===== src/rtl/mem_arbiter.sv =====
// mem_arbiter: shares one RAM read/write port between an instruction-fetch (IF)
// requester and a load/store (LS) requester.
//
// Build option: MEM_ARB_RR_EN -- when defined, simultaneous requests in IDLE
// alternate between the two requesters (round-robin). When it is undefined,
// LS always wins.
//
// State   | meaning
// --------+---------------------------------------------------------------
// S_IDLE  | no access in flight; grants a request and latches its fields
// S_ISSUE | ram_rw_cen_o high for this single cycle
// S_WAIT  | waiting for ram_rw_ready_i, bounded by TIMEOUT cycles
//
// On a timeout, the owner's valid pulse comes from a registered flag in the
// first cycle back in IDLE. err_o is also high in that cycle. No new grant is
// made in that cycle, because the owner is still holding its request at the
// point where it sees its valid.
module mem_arbiter #(
  parameter int TIMEOUT = 16
) (
  input  logic        clk,
  input  logic        rst_n,
  input  logic        if_req_i,
  input  logic [63:0] if_addr_i,
  input  logic [2:0]  if_size_i,
  output logic        if_valid_o,
  output logic [63:0] if_data_o,
  input  logic        ls_req_i,
  input  logic        ls_wen_i,
  input  logic [63:0] ls_addr_i,
  input  logic [63:0] ls_wdata_i,
  input  logic [7:0]  ls_wmask_i,
  input  logic [2:0]  ls_size_i,
  output logic        ls_valid_o,
  output logic [63:0] ls_data_o,
  output logic        ram_rw_cen_o,
  output logic        ram_rw_wen_o,
  output logic [63:0] ram_rw_addr_o,
  output logic [63:0] ram_rw_wdata_o,
  output logic [7:0]  ram_rw_wmask_o,
  output logic [2:0]  ram_rw_size_o,
  input  logic        ram_rw_ready_i,
  input  logic [63:0] ram_rw_data_i,
  output logic        err_o
);

  localparam int CW = $clog2(TIMEOUT + 1);
  localparam logic [CW-1:0] CNT_LAST = CW'(TIMEOUT - 1);

  typedef enum logic [1:0] {
    S_IDLE  = 2'd0,
    S_ISSUE = 2'd1,
    S_WAIT  = 2'd2
  } state_t;

  // owner encoding: 0 = IF, 1 = LS
  state_t          r_state;
  logic            r_owner;
  logic [CW-1:0]   r_cnt;
  logic            r_err;
  logic            r_to_valid;
  logic            r_cen;
  logic            r_wen;
  logic [63:0]     r_addr;
  logic [63:0]     r_wdata;
  logic [7:0]      r_wmask;
  logic [2:0]      r_size;
`ifdef MEM_ARB_RR_EN
  logic            r_last_owner;
`endif

  logic            w_any_req;
  logic            w_grant_ls;
  logic            w_ram_done;
  logic            w_done;
  logic [63:0]     w_rdata;

  assign w_any_req = if_req_i | ls_req_i;

`ifdef MEM_ARB_RR_EN
  // On contention, grant whichever requester did not own the previous access.
  assign w_grant_ls = (if_req_i & ls_req_i) ? ~r_last_owner : ls_req_i;
`else
  assign w_grant_ls = ls_req_i;
`endif

  // Sequencer: grant and latch in IDLE, single-cycle issue, bounded wait.
  always_ff @(posedge clk or negedge rst_n) begin
    if (!rst_n) begin
      r_state    <= S_IDLE;
      r_owner    <= 1'b0;
      r_cnt      <= '0;
      r_err      <= 1'b0;
      r_to_valid <= 1'b0;
      r_cen      <= 1'b0;
      r_wen      <= 1'b0;
      r_addr     <= '0;
      r_wdata    <= '0;
      r_wmask    <= '0;
      r_size     <= '0;
`ifdef MEM_ARB_RR_EN
      r_last_owner <= 1'b0;
`endif
    end else begin
      r_to_valid <= 1'b0;
      case (r_state)
        S_IDLE: begin
          if (w_any_req && !r_to_valid) begin
            r_state <= S_ISSUE;
            r_owner <= w_grant_ls;
            r_cen   <= 1'b1;
`ifdef MEM_ARB_RR_EN
            r_last_owner <= w_grant_ls;
`endif
            if (w_grant_ls) begin
              r_wen   <= ls_wen_i;
              r_addr  <= ls_addr_i;
              r_wdata <= ls_wdata_i;
              r_wmask <= ls_wmask_i;
              r_size  <= ls_size_i;
            end else begin
              r_wen   <= 1'b0;
              r_addr  <= if_addr_i;
              r_wdata <= '0;
              r_wmask <= '0;
              r_size  <= if_size_i;
            end
          end
        end
        S_ISSUE: begin
          r_cen   <= 1'b0;
          r_cnt   <= '0;
          r_state <= S_WAIT;
        end
        S_WAIT: begin
          if (ram_rw_ready_i) begin
            r_state <= S_IDLE;
          end else if (r_cnt == CNT_LAST) begin
            r_state    <= S_IDLE;
            r_err      <= 1'b1;
            r_to_valid <= 1'b1;
          end else begin
            r_cnt <= r_cnt + 1'b1;
          end
        end
        default: r_state <= S_IDLE;
      endcase
    end
  end

  assign w_ram_done = (r_state == S_WAIT) && ram_rw_ready_i;
  assign w_done     = w_ram_done | r_to_valid;
  assign w_rdata    = r_to_valid ? 64'd0 : ram_rw_data_i;

  assign if_valid_o = w_done & ~r_owner;
  assign ls_valid_o = w_done & r_owner;
  assign if_data_o  = w_rdata;
  assign ls_data_o  = w_rdata;

  assign ram_rw_cen_o   = r_cen;
  assign ram_rw_wen_o   = r_wen;
  assign ram_rw_addr_o  = r_addr;
  assign ram_rw_wdata_o = r_wdata;
  assign ram_rw_wmask_o = r_wmask;
  assign ram_rw_size_o  = r_size;
  assign err_o          = r_err;

endmodule


===== config.mk =====
export PLATFORM = ihp-sg13g2
export DESIGN_NAME = mem_arbiter
export DESIGN_NICKNAME = d
export VERILOG_FILES = /design/src/rtl/mem_arbiter.sv
export SDC_FILE = /design/constraint.sdc
export NUM_CORES = 1
export LEC_CHECK = 0
export BUFFER_PORTS_ARGS = -buffer_cell sg13g2_buf_2
export CORE_MARGIN = 20
export CORE_UTILIZATION = 42
export CTS_CLUSTER_DIAMETER = 100
export DETAILED_ROUTE_END_ITERATION = 16
export PLACE_DENSITY = 0.78
export SLEW_MARGIN = 20
export SYNTH_ARGS = -nofsm -noshare
export SYNTH_HDL_FRONTEND = slang
export SYNTH_SLANG_ARGS = --single-unit

===== constraint.sdc =====
create_clock -name clk -period 1.2 [get_ports clk]
set_input_delay 0.24 -clock clk [delete_from_list [all_inputs] [get_ports clk]]
set_output_delay 0.24 -clock clk [all_outputs]
set_load 0.02 [all_outputs]

===== ihp-sg13g2_excerpts/config.mk =====
# Some lines of ihp-sg13g2/config.mk
# The design's config.mk overrides what is set with ?=.
export DONT_USE_CELLS += \
sg13g2_lgcp_1 \
sg13g2_sighold \
sg13g2_slgcp_1 \
sg13g2_dfrbp_2
export MIN_ROUTING_LAYER    ?= Metal2
export MAX_ROUTING_LAYER    ?= Metal5

===== ihp-sg13g2_excerpts/tech.lef =====
# Some lines of ihp-sg13g2/lef/sg13g2_tech.lef
LAYER Metal2
  TYPE ROUTING ;
  DIRECTION VERTICAL ;
  PITCH 0.48 ;
  WIDTH 0.20 ;
END Metal2
LAYER Metal3
  TYPE ROUTING ;
  DIRECTION HORIZONTAL ;
  PITCH 0.42 ;
  WIDTH 0.20 ;
END Metal3
LAYER Metal4
  TYPE ROUTING ;
  DIRECTION VERTICAL ;
  PITCH 0.48 ;
  WIDTH 0.20 ;
END Metal4
LAYER Metal5
  TYPE ROUTING ;
  DIRECTION HORIZONTAL ;
  PITCH 0.42 ;
  WIDTH 0.20 ;
END Metal5
# Some lines of ihp-sg13g2/lef/sg13g2_stdcell.lef
SITE CoreSite
  CLASS CORE ;
  SIZE 0.48 BY 3.78 ;
END CoreSite

===== ihp-sg13g2_excerpts/setRC.tcl =====
# Some lines of ihp-sg13g2/setRC.tcl
# Resistance in kohm and capacitance in pF, per um of wire. Final timing uses extracted values instead.
set_layer_rc -layer Metal2 -resistance 2.53519E-03 -capacitance 1.69121E-04
set_layer_rc -layer Metal3 -resistance 1.54329E-03 -capacitance 1.82832E-04
set_layer_rc -layer Metal4 -resistance 6.31424E-04 -capacitance 1.66454E-04
set_layer_rc -layer Metal5 -resistance 6.84051E-04 -capacitance 8.57431E-05
set_wire_rc -signal -resistance 2.07259E-03 -capacitance 1.73072E-04
set_wire_rc -clock -resistance 2.48603E-03 -capacitance 1.44812E-04

===== ihp-sg13g2_excerpts/cells.lib =====
/* Parts of the Liberty data used for synthesis and timing (excerpt, values as in the source). It
   holds, for a selection of cell families, the type with the most total area after synthesis of run
   1. It also covers part of the worst setup path after layout of run 1. Delay tables are given for
   some arcs of that path, cut to the rows and columns near its slews and loads. Everything else is
   left out. */
/* ihp-sg13g2/lib/sg13g2_stdcell_typ_1p20V_25C.lib */
library (sg13g2_stdcell_typ_1p20V_25C) {
  delay_model : table_lookup;
  capacitive_load_unit (1,pf);
  leakage_power_unit : "1pW";
  time_unit : "1ns";
  voltage_unit : "1V";
  nom_temperature : 25;
  nom_voltage : 1.2;
  operating_conditions (sg13g2_stdcell_typ_1p20V_25C) {
    process : 1;
    temperature : 25;
    voltage : 1.2;
  }
  lu_table_template (TIMING_DELAY_7x7ds1) {
    variable_1 : input_net_transition;
    variable_2 : total_output_net_capacitance;
  }
  cell (sg13g2_and2_1) {
    area : 9.072;
    cell_leakage_power : 137.61;
    pin (X) {
      direction : "output";
      function : "(A*B)";
    }
    pin (A) {
      direction : "input";
      capacitance : 0.00254256;
    }
    pin (B) {
      direction : "input";
      capacitance : 0.00253612;
    }
  }
  cell (sg13g2_buf_8) {
    area : 23.5872;
    pin (X) {
      direction : "output";
      function : "A";
      timing () {
        related_pin : "A";
        timing_sense : positive_unate;
        timing_type : combinational;
        cell_rise (TIMING_DELAY_7x7ds1) {
          index_1 ("0.0186, 0.0966, 0.174, 0.3294");
          index_2 ("0.001, 0.1872");
          values ( \
            "0.0558704, 0.128711", \
            "0.0936785, 0.167695", \
            "0.118276, 0.194256", \
            "0.153844, 0.234287" \
          );
        }
        cell_fall (TIMING_DELAY_7x7ds1) {
          index_1 ("0.0186, 0.0966");
          index_2 ("0.001, 0.1872");
          values ( \
            "0.0630408, 0.128584", \
            "0.100198, 0.166951" \
          );
        }
      }
    }
    pin (A) {
      direction : "input";
      capacitance : 0.00856578;
    }
  }
  cell (sg13g2_dfrbpq_1) {
    area : 48.9888;
    cell_leakage_power : 510.516;
    pin (Q) {
      direction : "output";
      function : "IQ";
    }
    pin (CLK) {
      direction : "input";
      capacitance : 0.00276968;
    }
    pin (D) {
      direction : "input";
      capacitance : 0.00141962;
    }
    pin (RESET_B) {
      direction : "input";
      capacitance : 0.00508666;
    }
    ff (IQ,IQN) {
      clear : "RESET_B'";
      clocked_on : "CLK";
      next_state : "D";
    }
  }
  cell (sg13g2_dfrbpq_2) {
    area : 50.8032;
    pin (Q) {
      direction : "output";
      function : "IQ";
      timing () {
        related_pin : "CLK";
        timing_sense : non_unate;
        timing_type : rising_edge;
        cell_fall (TIMING_DELAY_7x7ds1) {
          index_1 ("0.0186, 0.0966");
          index_2 ("0.0468, 0.078, 0.1296");
          values ( \
            "0.229169, 0.264228, 0.321604", \
            "0.266674, 0.301771, 0.359087" \
          );
        }
      }
    }
    pin (CLK) {
      direction : "input";
      capacitance : 0.00277906;
    }
    pin (D) {
      direction : "input";
      capacitance : 0.00142328;
    }
    pin (RESET_B) {
      direction : "input";
      capacitance : 0.00513072;
    }
    ff (IQ,IQN) {
      clear : "RESET_B'";
      clocked_on : "CLK";
      next_state : "D";
    }
  }
  cell (sg13g2_mux2_1) {
    area : 18.144;
    cell_leakage_power : 246.339;
    pin (X) {
      direction : "output";
      function : "(!S*A0)+(S*A1)";
    }
    pin (A0) {
      direction : "input";
      capacitance : 0.00278055;
    }
    pin (A1) {
      direction : "input";
      capacitance : 0.00288461;
    }
    pin (S) {
      direction : "input";
      capacitance : 0.00505031;
    }
  }
  cell (sg13g2_nor2b_2) {
    area : 12.7008;
    pin (Y) {
      direction : "output";
      function : "!(A+!B_N)";
      timing () {
        related_pin : "A";
        timing_sense : negative_unate;
        timing_type : combinational;
        cell_rise (TIMING_DELAY_7x7ds1) {
          index_1 ("0.0186, 0.0966");
          index_2 ("0.001, 0.0468");
          values ( \
            "0.0307219, 0.166918", \
            "0.0513053, 0.202243" \
          );
        }
      }
    }
    pin (A) {
      direction : "input";
      capacitance : 0.00567165;
    }
    pin (B_N) {
      direction : "input";
      capacitance : 0.00268047;
    }
  }
}

-- Cells and area after synthesis of run 1, for the excerpt's cell types
- instances and area (library cell ; count ; area (sq um)):
    dfrbpq_1 ; 151 ; 7397.3
    mux2_1 ; 210 ; 3810.2
    and2_1 ; 76 ; 689.5
    buf_8 ; 10 ; 235.9
    nor2b_2 ; 1 ; 12.7
    types not in the excerpt (18) ; 195 ; 1966.8
    all cells ; 643 ; 14112.4

-- Slew, load and delay along the final worst setup path of run 1
With extracted wires. A load is pins plus wire; the timer also models wire resistance, so a delay can differ from the table's value at that load.
- path type: register to output
- clock arrival at the launching flip-flop: 0.3625 ns
- arc by arc (library cell ; arc ; edge in and out ; input wire delay (ns) ; slew at the input (ns) ; fanout ; load capacitance (pF) ; arc delay (ns) ; output arrival (ns)):
    dfrbpq_2 ; CLK to Q ; rise to fall ; 0.0000 ; 0.0284 ; 5 ; 0.0518 ; 0.2386 ; 0.6011
    buf_8 ; A to X ; fall to fall ; 0.0016 ; 0.0882 ; 7 ; 0.0787 ; 0.1236 ; 0.7263
    buf_8 ; A to X ; fall to fall ; 0.0002 ; 0.0453 ; 5 ; 0.0446 ; 0.0908 ; 0.8173
    nor2b_2 ; A to Y ; fall to rise ; 0.0011 ; 0.0318 ; 2 ; 0.0355 ; 0.1380 ; 0.9564
    buf_8 ; A to X ; rise to rise ; 0.0011 ; 0.1603 ; 1 ; 0.0280 ; 0.1246 ; 1.0822
- data arrival time: 1.0830 ns
- data required time: 0.9600 ns
- slack: -0.1230 ns

==> flow_summary.toml, run 1 <==
[layout]
layout_commonest_cell = "buf_2"
antennaDiodeCount = 0
fin_area_um2 = 22600
final_cell_mix = "buf_2 (471), mux2_1 (210), buf_8 (162)"
drive_gt1_share_pct = 58.2
nets = 1527
syn2layout_area_growth_pct = 59.9
instances_no_fill = 1258

[cts]
clock_latency_ps = 370
cts_buffers = 49
cts_hold_buffers = 0
htreeDepth = 5
clk_pin_slew_ps = 30
cts_sinks = 151
cts_tree = "done"
clockBufferDepth = 3
cts_root_buf = "buf_8"

[synth]
synth_nets = 919
synth_area_um2 = 14100
syn_inst = 643
synth_seq_cells = 151
yosysWarnings = 1
synthDistinctLibCells = 23
yosysSeqAreaShare_pct = 52.4
synth.avg_cell_area_um2 = 21.9

[drt]
first_pass_iters = 5
drc = 0
drtIter0Drc = 403
viasPerCell = 5.81
antenna_left = 0
vias = 7303
drt_wl_total_mm = 51.8
wl_per_cell_um = 41.1

[power_and_ir_drop]
clkPwrFrac_pct = 22.5
switching_share_pct = 26.1
seqPwrFrac_pct = 43.7
combPwrFrac_pct = 33.8
power_density_nw_per_um2 = 1120
switching_power_mw = 6.61
cell_internal_pwr_mw = 18.8
p_leak_nw = 905
ir_drop_v = 0.0115

[place]
dp.cells = 1183
io_buffers = 547
gp_congestion = 0.748
placed_area_um2 = 18900
dp_hpwl_mm = 37.7

[floorplanning]
core_area_um2 = 32500
die_w_um = 223
tap_cells = 0
die_height_um = 223
ios = 548
die-area_um2 = 49900
rows = 47
start_util_pct = 43.4

[timing]
max_freq_mhz = 756
finClkSkew_ps = 5.31
finalSetupViolCount = 215
worst_hold_slack_ps = 138
timing.final.crit_share_pct = 110
hold_viol = 0
fin_crit_ps = 1320
drv_slew = 0
setup_ws_ps = -123
grt_setup_unrepaired = "true"
max-slew-margin-rel_pct = 89.1
tightest_slew_ps = 273
drv_fanout = 1

[setup_path]
worstSetupPathType = "reg2out"
end_kind = "output port"
critPathMaxFanout = 7
crit_required_ps = 960
arrival_ps = 1080
start_kind = "register"

[grt]
track_usage_pct = 12.1
grt-ovfl-total = 0
antenna_found_initial = 0
grt_max_degree = 17
grt_pass1_wl_mm = 65.6
grt_pass1_vias = 7414

[status]
violations = "max-fanout violations, negative setup slack"
status = "finished, violations left"

[flow_run]
max_cap_violations = 0

[worst_hold_path]
hold_class = "in2reg"
worst max-delay path, cell delays in order (launching register included):
cell and delay (ps):
dfrbpq_2 240, buf_8 120, buf_8 90, nor2b_2 140
buf_8 120
timing repair:
action                     4_1_cts  5_1_grt
setup buffers                    8       10
pin swaps                        1        2
resized for setup              146       93
setup endpoints to repair      130      176
hold endpoints to repair         0        0
metrics by stage:
stage	setup TNS, ps	total power, mW	setup slack [ps]	utilization [%]
finish	-11710	25.4	-123	69.5
global route	-20580	26.3	-167	69.5
CTS	-7270	25.1	-80.7	66.2
detailed placement	-2200	19.1	-60.8	58.2
global placement	-621	19.0	-25.4	58.2
floorplan	0	16.1	105	-
layout make-up:
class,instances,area (µm²)
clock inverters,9,49.0
clock buffers,49,1500
fillers,1311,9920
flip-flops and latches,151,7400
repair buffers,664,7950
multi-input cells,382,5640
inverters,3,16.3
layer usage:
| metal | global-route usage (%) | wire (µm) | vias up |
|---|---|---|---|
| Metal5 | 0.254 | 406 | - |
| Metal4 | 1.09 | 3140 | 24 |
| Metal3 | 19.1 | 22000 | 303 |
| Metal2 | 28.9 | 26200 | 3518 |
| Metal1 | - | - | 3458 |
power by group through the flow:
stage | clock, mW | combinational (mW) | sequential (mW)
finish | 5.71 | 8.58 | 11.1
global route | 6.00 | 8.99 | 11.3
CTS | 5.74 | 8.25 | 11.1
detailed placement | 0 | 8.07 | 11.1
global placement | 0 | 7.96 | 11.1
floorplan | 0 | 3.93 | 12.2
kinds of logic after synthesis:
logic type             synth area share, %
AO/OA/AOI/OAI                        0.656
AND/OR/NAND/NOR                       10.6
flip-flops                            52.4
multiplexers                          27.0
buffers and inverters                 9.30
cell usage after synthesis (all sizes together):
master	number	share of area, %
nand2	6	0.31
and4	2	0.21
or3	1	0.090
and2	76	4.9
nor4	1	0.15
and3	1	0.090
o21ai	2	0.13
mux2	210	27
dfrbpq	151	52
buf	107	9.2
nor2b	69	4.5
a21oi	5	0.32
nand3	2	0.13
a221oi	2	0.21
inv	3	0.12
nor2	3	0.18
nand2b	2	0.13
path summary, 6_finish.rpt:
kind / from / end / slack (ps) / cells after the start
worst max register to register: r_to_valid$_DFF_PN0_ / ram_rw_wdata_o[12]$_DFFE_PN0P_ / -60 / 8
max in group asynchronous: rst_n / ram_rw_wdata_o[40]$_DFFE_PN0P_ / 650 / 3
worst min-delay path: ls_wdata_i[2] / ram_rw_wdata_o[2]$_DFFE_PN0P_ / 140 / 3
min in group asynchronous: rst_n / ram_rw_wdata_o[44]$_DFFE_PN0P_ / 250 / 2
worst max-delay path: r_to_valid$_DFF_PN0_ / ls_data_o[52] / -120 / 4
worst min register to register: ram_rw_cen_o$_DFFE_PN0P_ / ram_rw_cen_o$_DFFE_PN0P_ / 300 / 2
state kept, by name, summed over array words and instances (netlist names):
name            count
err_o               1
r_cnt               5
r_owner             1
r_state             2
r_to_valid          1
ram_rw_addr_o      64
ram_rw_cen_o        1
ram_rw_size_o       3
ram_rw_wdata_o     64
ram_rw_wen_o        1
ram_rw_wmask_o      8
Power figures use the tool's default switching activity.
==> inputs of run 2 (changes only) <==
- CORE_MARGIN: 20 -> unset
- CORE_UTILIZATION: 42 -> 40
- PLACE_DENSITY: 0.78 -> 0.74
==> run 2 against run 1 <==
  * Critical path depth rose by 1
  * Power fell by 1.9%
  * The flow still finishes with violations (max-fanout violations, negative setup slack)
  * Highest routed layer unchanged
  * Clock power barely moved
  * Cell count fell by 0.48%
  * Utilization fell by 6.2 points
  * Critical endpoint is now if_data_o[26]
  * Wire length fell by 9.1%
  * Combinational power fell by 5.4%
  * Die area fell by 0.42%
==> flow_summary.toml, run 2 (synthesis results as in run 1) <==
[worst_hold_path]
whs_path_depth = 4
min_from = "ram_rw_ready_i"
hold_class = "in2reg"

[drt]
wl_metal4_mm = 2.53
drtIter0Drc = 460
drt_wl_total_mm = 47.0
wl_per_cell_um = 37.6
antenna_left = 0
viasPerCell = 5.54
metal2_length_mm = 23.7
drc = 0
highest-signal-layer = "Metal5"
wl_metal3_mm = 20.7
first_pass_iters = 4
vias = 6936

[cts]
clockBufferDepth = 3
cts_tree = "done"
htreeDepth = 5
cts_buffers = 49
clk_pin_slew_ps = 30
clock_latency_ps = 370
cts_hold_buffers = 0
cts_sinks = 151
cts_root_buf = "buf_8"

[setup_path]
arrival_ps = 1090
critPathMaxFanout = 8
path_cells = "buf_8, buf_8, buf_2, nor2b_2, buf_8"
start_kind = "register"
crit_slowest_cell = "dfrbpq_2"
worstSetupPathType = "reg2out"
crit_top_cell = "buf_8"
crit_start = "r_to_valid$_DFF_PN0_"
slowest_delay_ps = 190
r2r_cells = 5
crit_required_ps = 960
end_kind = "output port"
r2r-start = "r_to_valid$_DFF_PN0_"

[layout]
syn2layout_area_growth_pct = 55.5
drive_gt1_share_pct = 56.5
fillers = 1595
instances_no_fill = 1252
final_cell_mix = "buf_2 (503), mux2_1 (210), dfrbpq_1 (150)"
layout_commonest_cell = "buf_2"
antennaDiodeCount = 0
fin_util_pct = 63.3
nets = 1521

[power_and_ir_drop]
p_leak_nw = 1050
ir_drop_v = 0.0221
seqPwrFrac_pct = 44.4
switching_share_pct = 25.8
switching_power_mw = 6.44
power_density_nw_per_um2 = 1140
totalPowerFinal_mw = 24.9
cell_internal_pwr_mw = 18.5
combPwrFrac_pct = 32.6
clkPwrFrac_pct = 23.0

[grt]
grt_max_degree = 17
track_usage_pct = 10.8
grt_pass1_wl_mm = 58.9
antenna_found_initial = 0
grt-ovfl-total = 0
grt_pass1_vias = 7213

[floorplanning]
rows = 49
die_w_um = 223
ios = 548
die-area_um2 = 49700
die_height_um = 223
tap_cells = 0
core_area_um2 = 34700
start_util_pct = 40.7

[timing]
drv_slew = 0
drv_fanout = 1
timing.setup.tns_ps = -7190
timing.final.crit_share_pct = 111
worst_hold_slack_ps = 124
hold_viol = 0
grt_setup_unrepaired = "true"
fin_crit_ps = 1330
setup_ws_ps = -126
finClkSkew_ps = 5.19
finalSetupViolCount = 118
tightest_slew_ps = 239
max_freq_mhz = 754
max-slew-margin-rel_pct = 90.5

[place]
gp_congestion = 0.613
io_buffers = 547
dp_hpwl_mm = 35.0
dp.cells = 1185

[flow_run]
max_cap_violations = 0

[status]
violations = "max-fanout violations, negative setup slack"
status = "finished, violations left"
## run 2: cell types whose count changed in the layout (fill, tap and decap cells not counted)
cell,before,now
buf_1,53,56
buf_16,19,22
buf_2,471,503
buf_4,8,6
buf_8,162,120
dfrbpq_1,148,150
dfrbpq_2,3,1
nor2_1,1,2
nor2_2,2,1
nor2b_1,4,17
nor2b_2,65,52
## run 2: power groups by stage
stage	sequential, mW	combinational [mW]	clock (mW)
detailed placement	11.1	7.89	0
global route	11.3	8.54	6.05
global placement	11.1	7.78	0
CTS	11.1	7.96	5.80
finish	11.1	8.12	5.72
floorplan	12.2	3.93	0
## run 2: what timing repair did
action,CTS,global route
gates resized for setup,85,74
setup buffers,3,7
setup endpoints to repair,128,134
## run 2: worst max-delay path: cells and delay by family, from the launching register on
| kind | cells | cell delay (ps) |
|---|---|---|
| DFF | 1 | 190 |
| and+or+nand+nor | 1 | 140 |
| buffers and inverters | 4 | 390 |
## run 2: layout make-up
| type | instances | area (µm²) | share of cell area [%] |
|---|---|---|---|
| clock buffers | 49 | 1500 | 6.85 |
| inverters | 3 | 16.3 | 0.0744 |
| multi-input cells | 382 | 5590 | 25.5 |
| flip-flops and latches | 151 | 7400 | 33.7 |
| repair buffers | 658 | 7380 | 33.6 |
| clock inverters | 9 | 49.0 | 0.223 |
## run 2: worst paths after layout
| check | slack [ps] | endpoint |
|---|---|---|
| max in group asynchronous | 600 | ram_rw_wdata_o[50]$_DFFE_PN0P_ |
| hold / removal | 120 | r_state[1]$_DFFE_PN0P_ |
| hold reg to reg | 280 | r_cnt[4]$_DFFE_PN0P_ |
| setup / recovery | -130 | if_data_o[26] |
| min in group asynchronous | 280 | ram_rw_wdata_o[3]$_DFFE_PN0P_ |
| setup reg to reg | 50 | ram_rw_addr_o[50]$_DFFE_PN0P_ |
## run 2: per-layer routing
| layer | vias up | GRT usage, % |
|---|---|---|
| Metal1 | 3446 | - |
| Metal2 | 3242 | 25.6 |
| Metal3 | 238 | 17.8 |
| Metal4 | 10 | 0.451 |
| Metal5 | - | 0 |
## run 2: stage by stage
step           area [µm²]  setup WS, ps
2_1_floorplan       14100           105
3_3_place_gp        18900         -26.4
3_5_place_dp        18900         -14.8
4_1_cts             21000         -63.1
5_1_grt             21900          -195
6_report            21900          -126
==> inputs of run 3 (changes only) <==
- PLACE_DENSITY: 0.74 -> 0.77
- clock period: 1.2 -> 1.1 ns (I/O delays scaled with it)
==> run 3 against run 2 <==
  * The flow still finishes with violations (max-fanout violations, negative setup slack)
  * Register-to-register slack got worse by 50 ps
  * Worst hold slack got worse by 5.3 ps
  * Final area rose by 5.1%
  * First-iteration DRC count rose by 7.8%
  * Die area did not move
==> flow_summary.toml, run 3 (synthesis results as in run 1) <==
[timing]
grt_setup_unrepaired = "true"
max_freq_mhz = 732
finalSetupViolCount = 130
tightest_slew_ps = 250
setup_ws_ps = -267
drv_slew = 0
finClkSkew_ps = 4.63
timing.final.crit_share_pct = 124
drv_fanout = 1
fin_crit_ps = 1370
hold_viol = 0
max-slew-margin-rel_pct = 90.0

[cts]
cts_root_buf = "buf_8"
cts_tree = "done"
htreeDepth = 5
clk_pin_slew_ps = 30
clockBufferDepth = 3
cts_hold_buffers = 0
clock_latency_ps = 360
cts_sinks = 151
cts_buffers = 49

[setup_path]
path_cells = "buf_8, buf_16, buf_16, buf_8, nor2b_2, buf_8"
r2r-start = "r_state[0]$_DFFE_PN0P_"
crit_top_cell = "buf_8"
cp_top_family = "buffers and inverters"
r2r_cells = 7
critPathMaxFanout = 8
end_kind = "output port"
start_kind = "register"
crit_required_ps = 880
slowest_delay_ps = 190
crit_start = "r_to_valid$_DFF_PN0_"
rrSetupSlack_ps = 0
worstSetupPathType = "reg2out"
arrival_ps = 1150
crit_slowest_cell = "dfrbpq_2"
path_buf_inv = 5
timing.rr.end = "ram_rw_wdata_o[15]$_DFFE_PN0P_"

[drt]
drtIter0Drc = 496
wl_metal4_mm = 2.93
drt_wl_total_mm = 48.0
metal2_length_mm = 24.8
wl_per_cell_um = 38.0
antenna_left = 0
vias = 7017
first_pass_iters = 4
wl_metal3_mm = 20.2
viasPerCell = 5.56
drc = 0

[layout]
drive_gt1_share_pct = 58.8
antennaDiodeCount = 0
fin_util_pct = 66.5
final_cell_mix = "buf_2 (489), mux2_1 (210), buf_8 (152)"
syn2layout_area_growth_pct = 63.4
layout_commonest_cell = "buf_2"
nets = 1532

[status]
violations = "max-fanout violations, negative setup slack"
status = "finished, violations left"

[place]
dp_hpwl_mm = 35.1
io_buffers = 547
gp_congestion = 0.618

[floorplanning]
die_w_um = 223
die-area_um2 = 49700
die_height_um = 223
tap_cells = 0
ios = 548
core_area_um2 = 34700
start_util_pct = 40.7
rows = 49

[grt]
antenna_found_initial = 0
grt_pass1_wl_mm = 59.7
grtUsagemetal4_pct = 0.310
metal2_usage_pct = 27.2
top_usage_layer = "Metal2"
grt_pass1_vias = 7271
grt-ovfl-total = 0
track_usage_pct = 10.9
grtUsagemetal3_pct = 17.2
grt_max_degree = 17

[worst_hold_path]
hold_end = "ram_rw_wdata_o[16]$_DFFE_PN0P_"
min_from = "ls_wdata_i[16]"
whs_path_depth = 3
hold_class = "in2reg"

[power_and_ir_drop]
p_leak_nw = 1020
power_density_nw_per_um2 = 1230
ir_drop_v = 0.0114
totalPowerFinal_mw = 28.3

[flow_run]
max_cap_violations = 0
run 3: changes by cell type in the layout (fill, tap and decap cells not counted):
| cell | before | now |
|---|---|---|
| buf_2 | 503 | 489 |
| dfrbpq_2 | 1 | 3 |
| nor2b_1 | 17 | 13 |
| nor2_1 | 2 | 1 |
| buf_8 | 120 | 152 |
| nor2_2 | 1 | 2 |
| buf_16 | 22 | 36 |
| buf_4 | 6 | 3 |
| buf_1 | 56 | 38 |
| nor2b_2 | 52 | 56 |
| dfrbpq_1 | 150 | 148 |
run 3: timing repair:
| action | 4_1_cts | 5_1_grt |
|---|---|---|
| resized for setup | 108 | 119 |
| pin swaps | 1 | 2 |
| setup buffers | 4 | 5 |
| setup endpoints to repair | 136 | 238 |
run 3: worst max-delay path by stage:
stage,to,slack [ps],depth (start not counted)
floorplan,ls_data_o[13],20,5
global placement,ram_rw_wdata_o[56]$_DFFE_PN0P_,-80,7
detailed placement,ram_rw_addr_o[58]$_DFFE_PN0P_,-180,7
CTS,ls_data_o[36],-190,6
global route,ls_data_o[37],-310,6
finish,ls_data_o[37],-270,6
run 3: cell type report:
class,instances,area [µm²]
timing repair buffer,669,8470
inverter,3,16.3
sequential,151,7400
fill,1491,11600
multi-input combinational,382,5610
clock inverter,9,49.0
clock buffer,49,1500
run 3: layer usage:
metal	part of all wire, %	up-vias
Metal3	42	225
Metal5	0	-
Metal4	6.1	0
Metal2	52	3322
Metal1	-	3470
run 3: tightest hold or removal path, cell delays in order:
cell    delay, ps
buf_2          60
and2_1         70
mux2_1        100
run 3: report_power, final:
| part | switching (mW) | internal (mW) |
|---|---|---|
| Sequential | 0.967 | 11.1 |
| Clock | 1.86 | 4.33 |
| Combinational | 4.35 | 5.71 |
run 3: metrics by stage:
step / instance area (µm²) / hold WS [ps] / worst slack [ps] / instances / setup TNS, ps
after floorplan: 14100 / 259 / 24.9 / 643 / 0
after global placement: 19200 / 267 / -79.4 / 1194 / -3690
after detailed placement: 19200 / 276 / -184 / 1197 / -7880
after CTS: 21700 / 88.0 / -185 / 1259 / -20680
after global routing: 23100 / 85.0 / -308 / 1263 / -29810
final: 23100 / 118 / -267 / 1263 / -20440
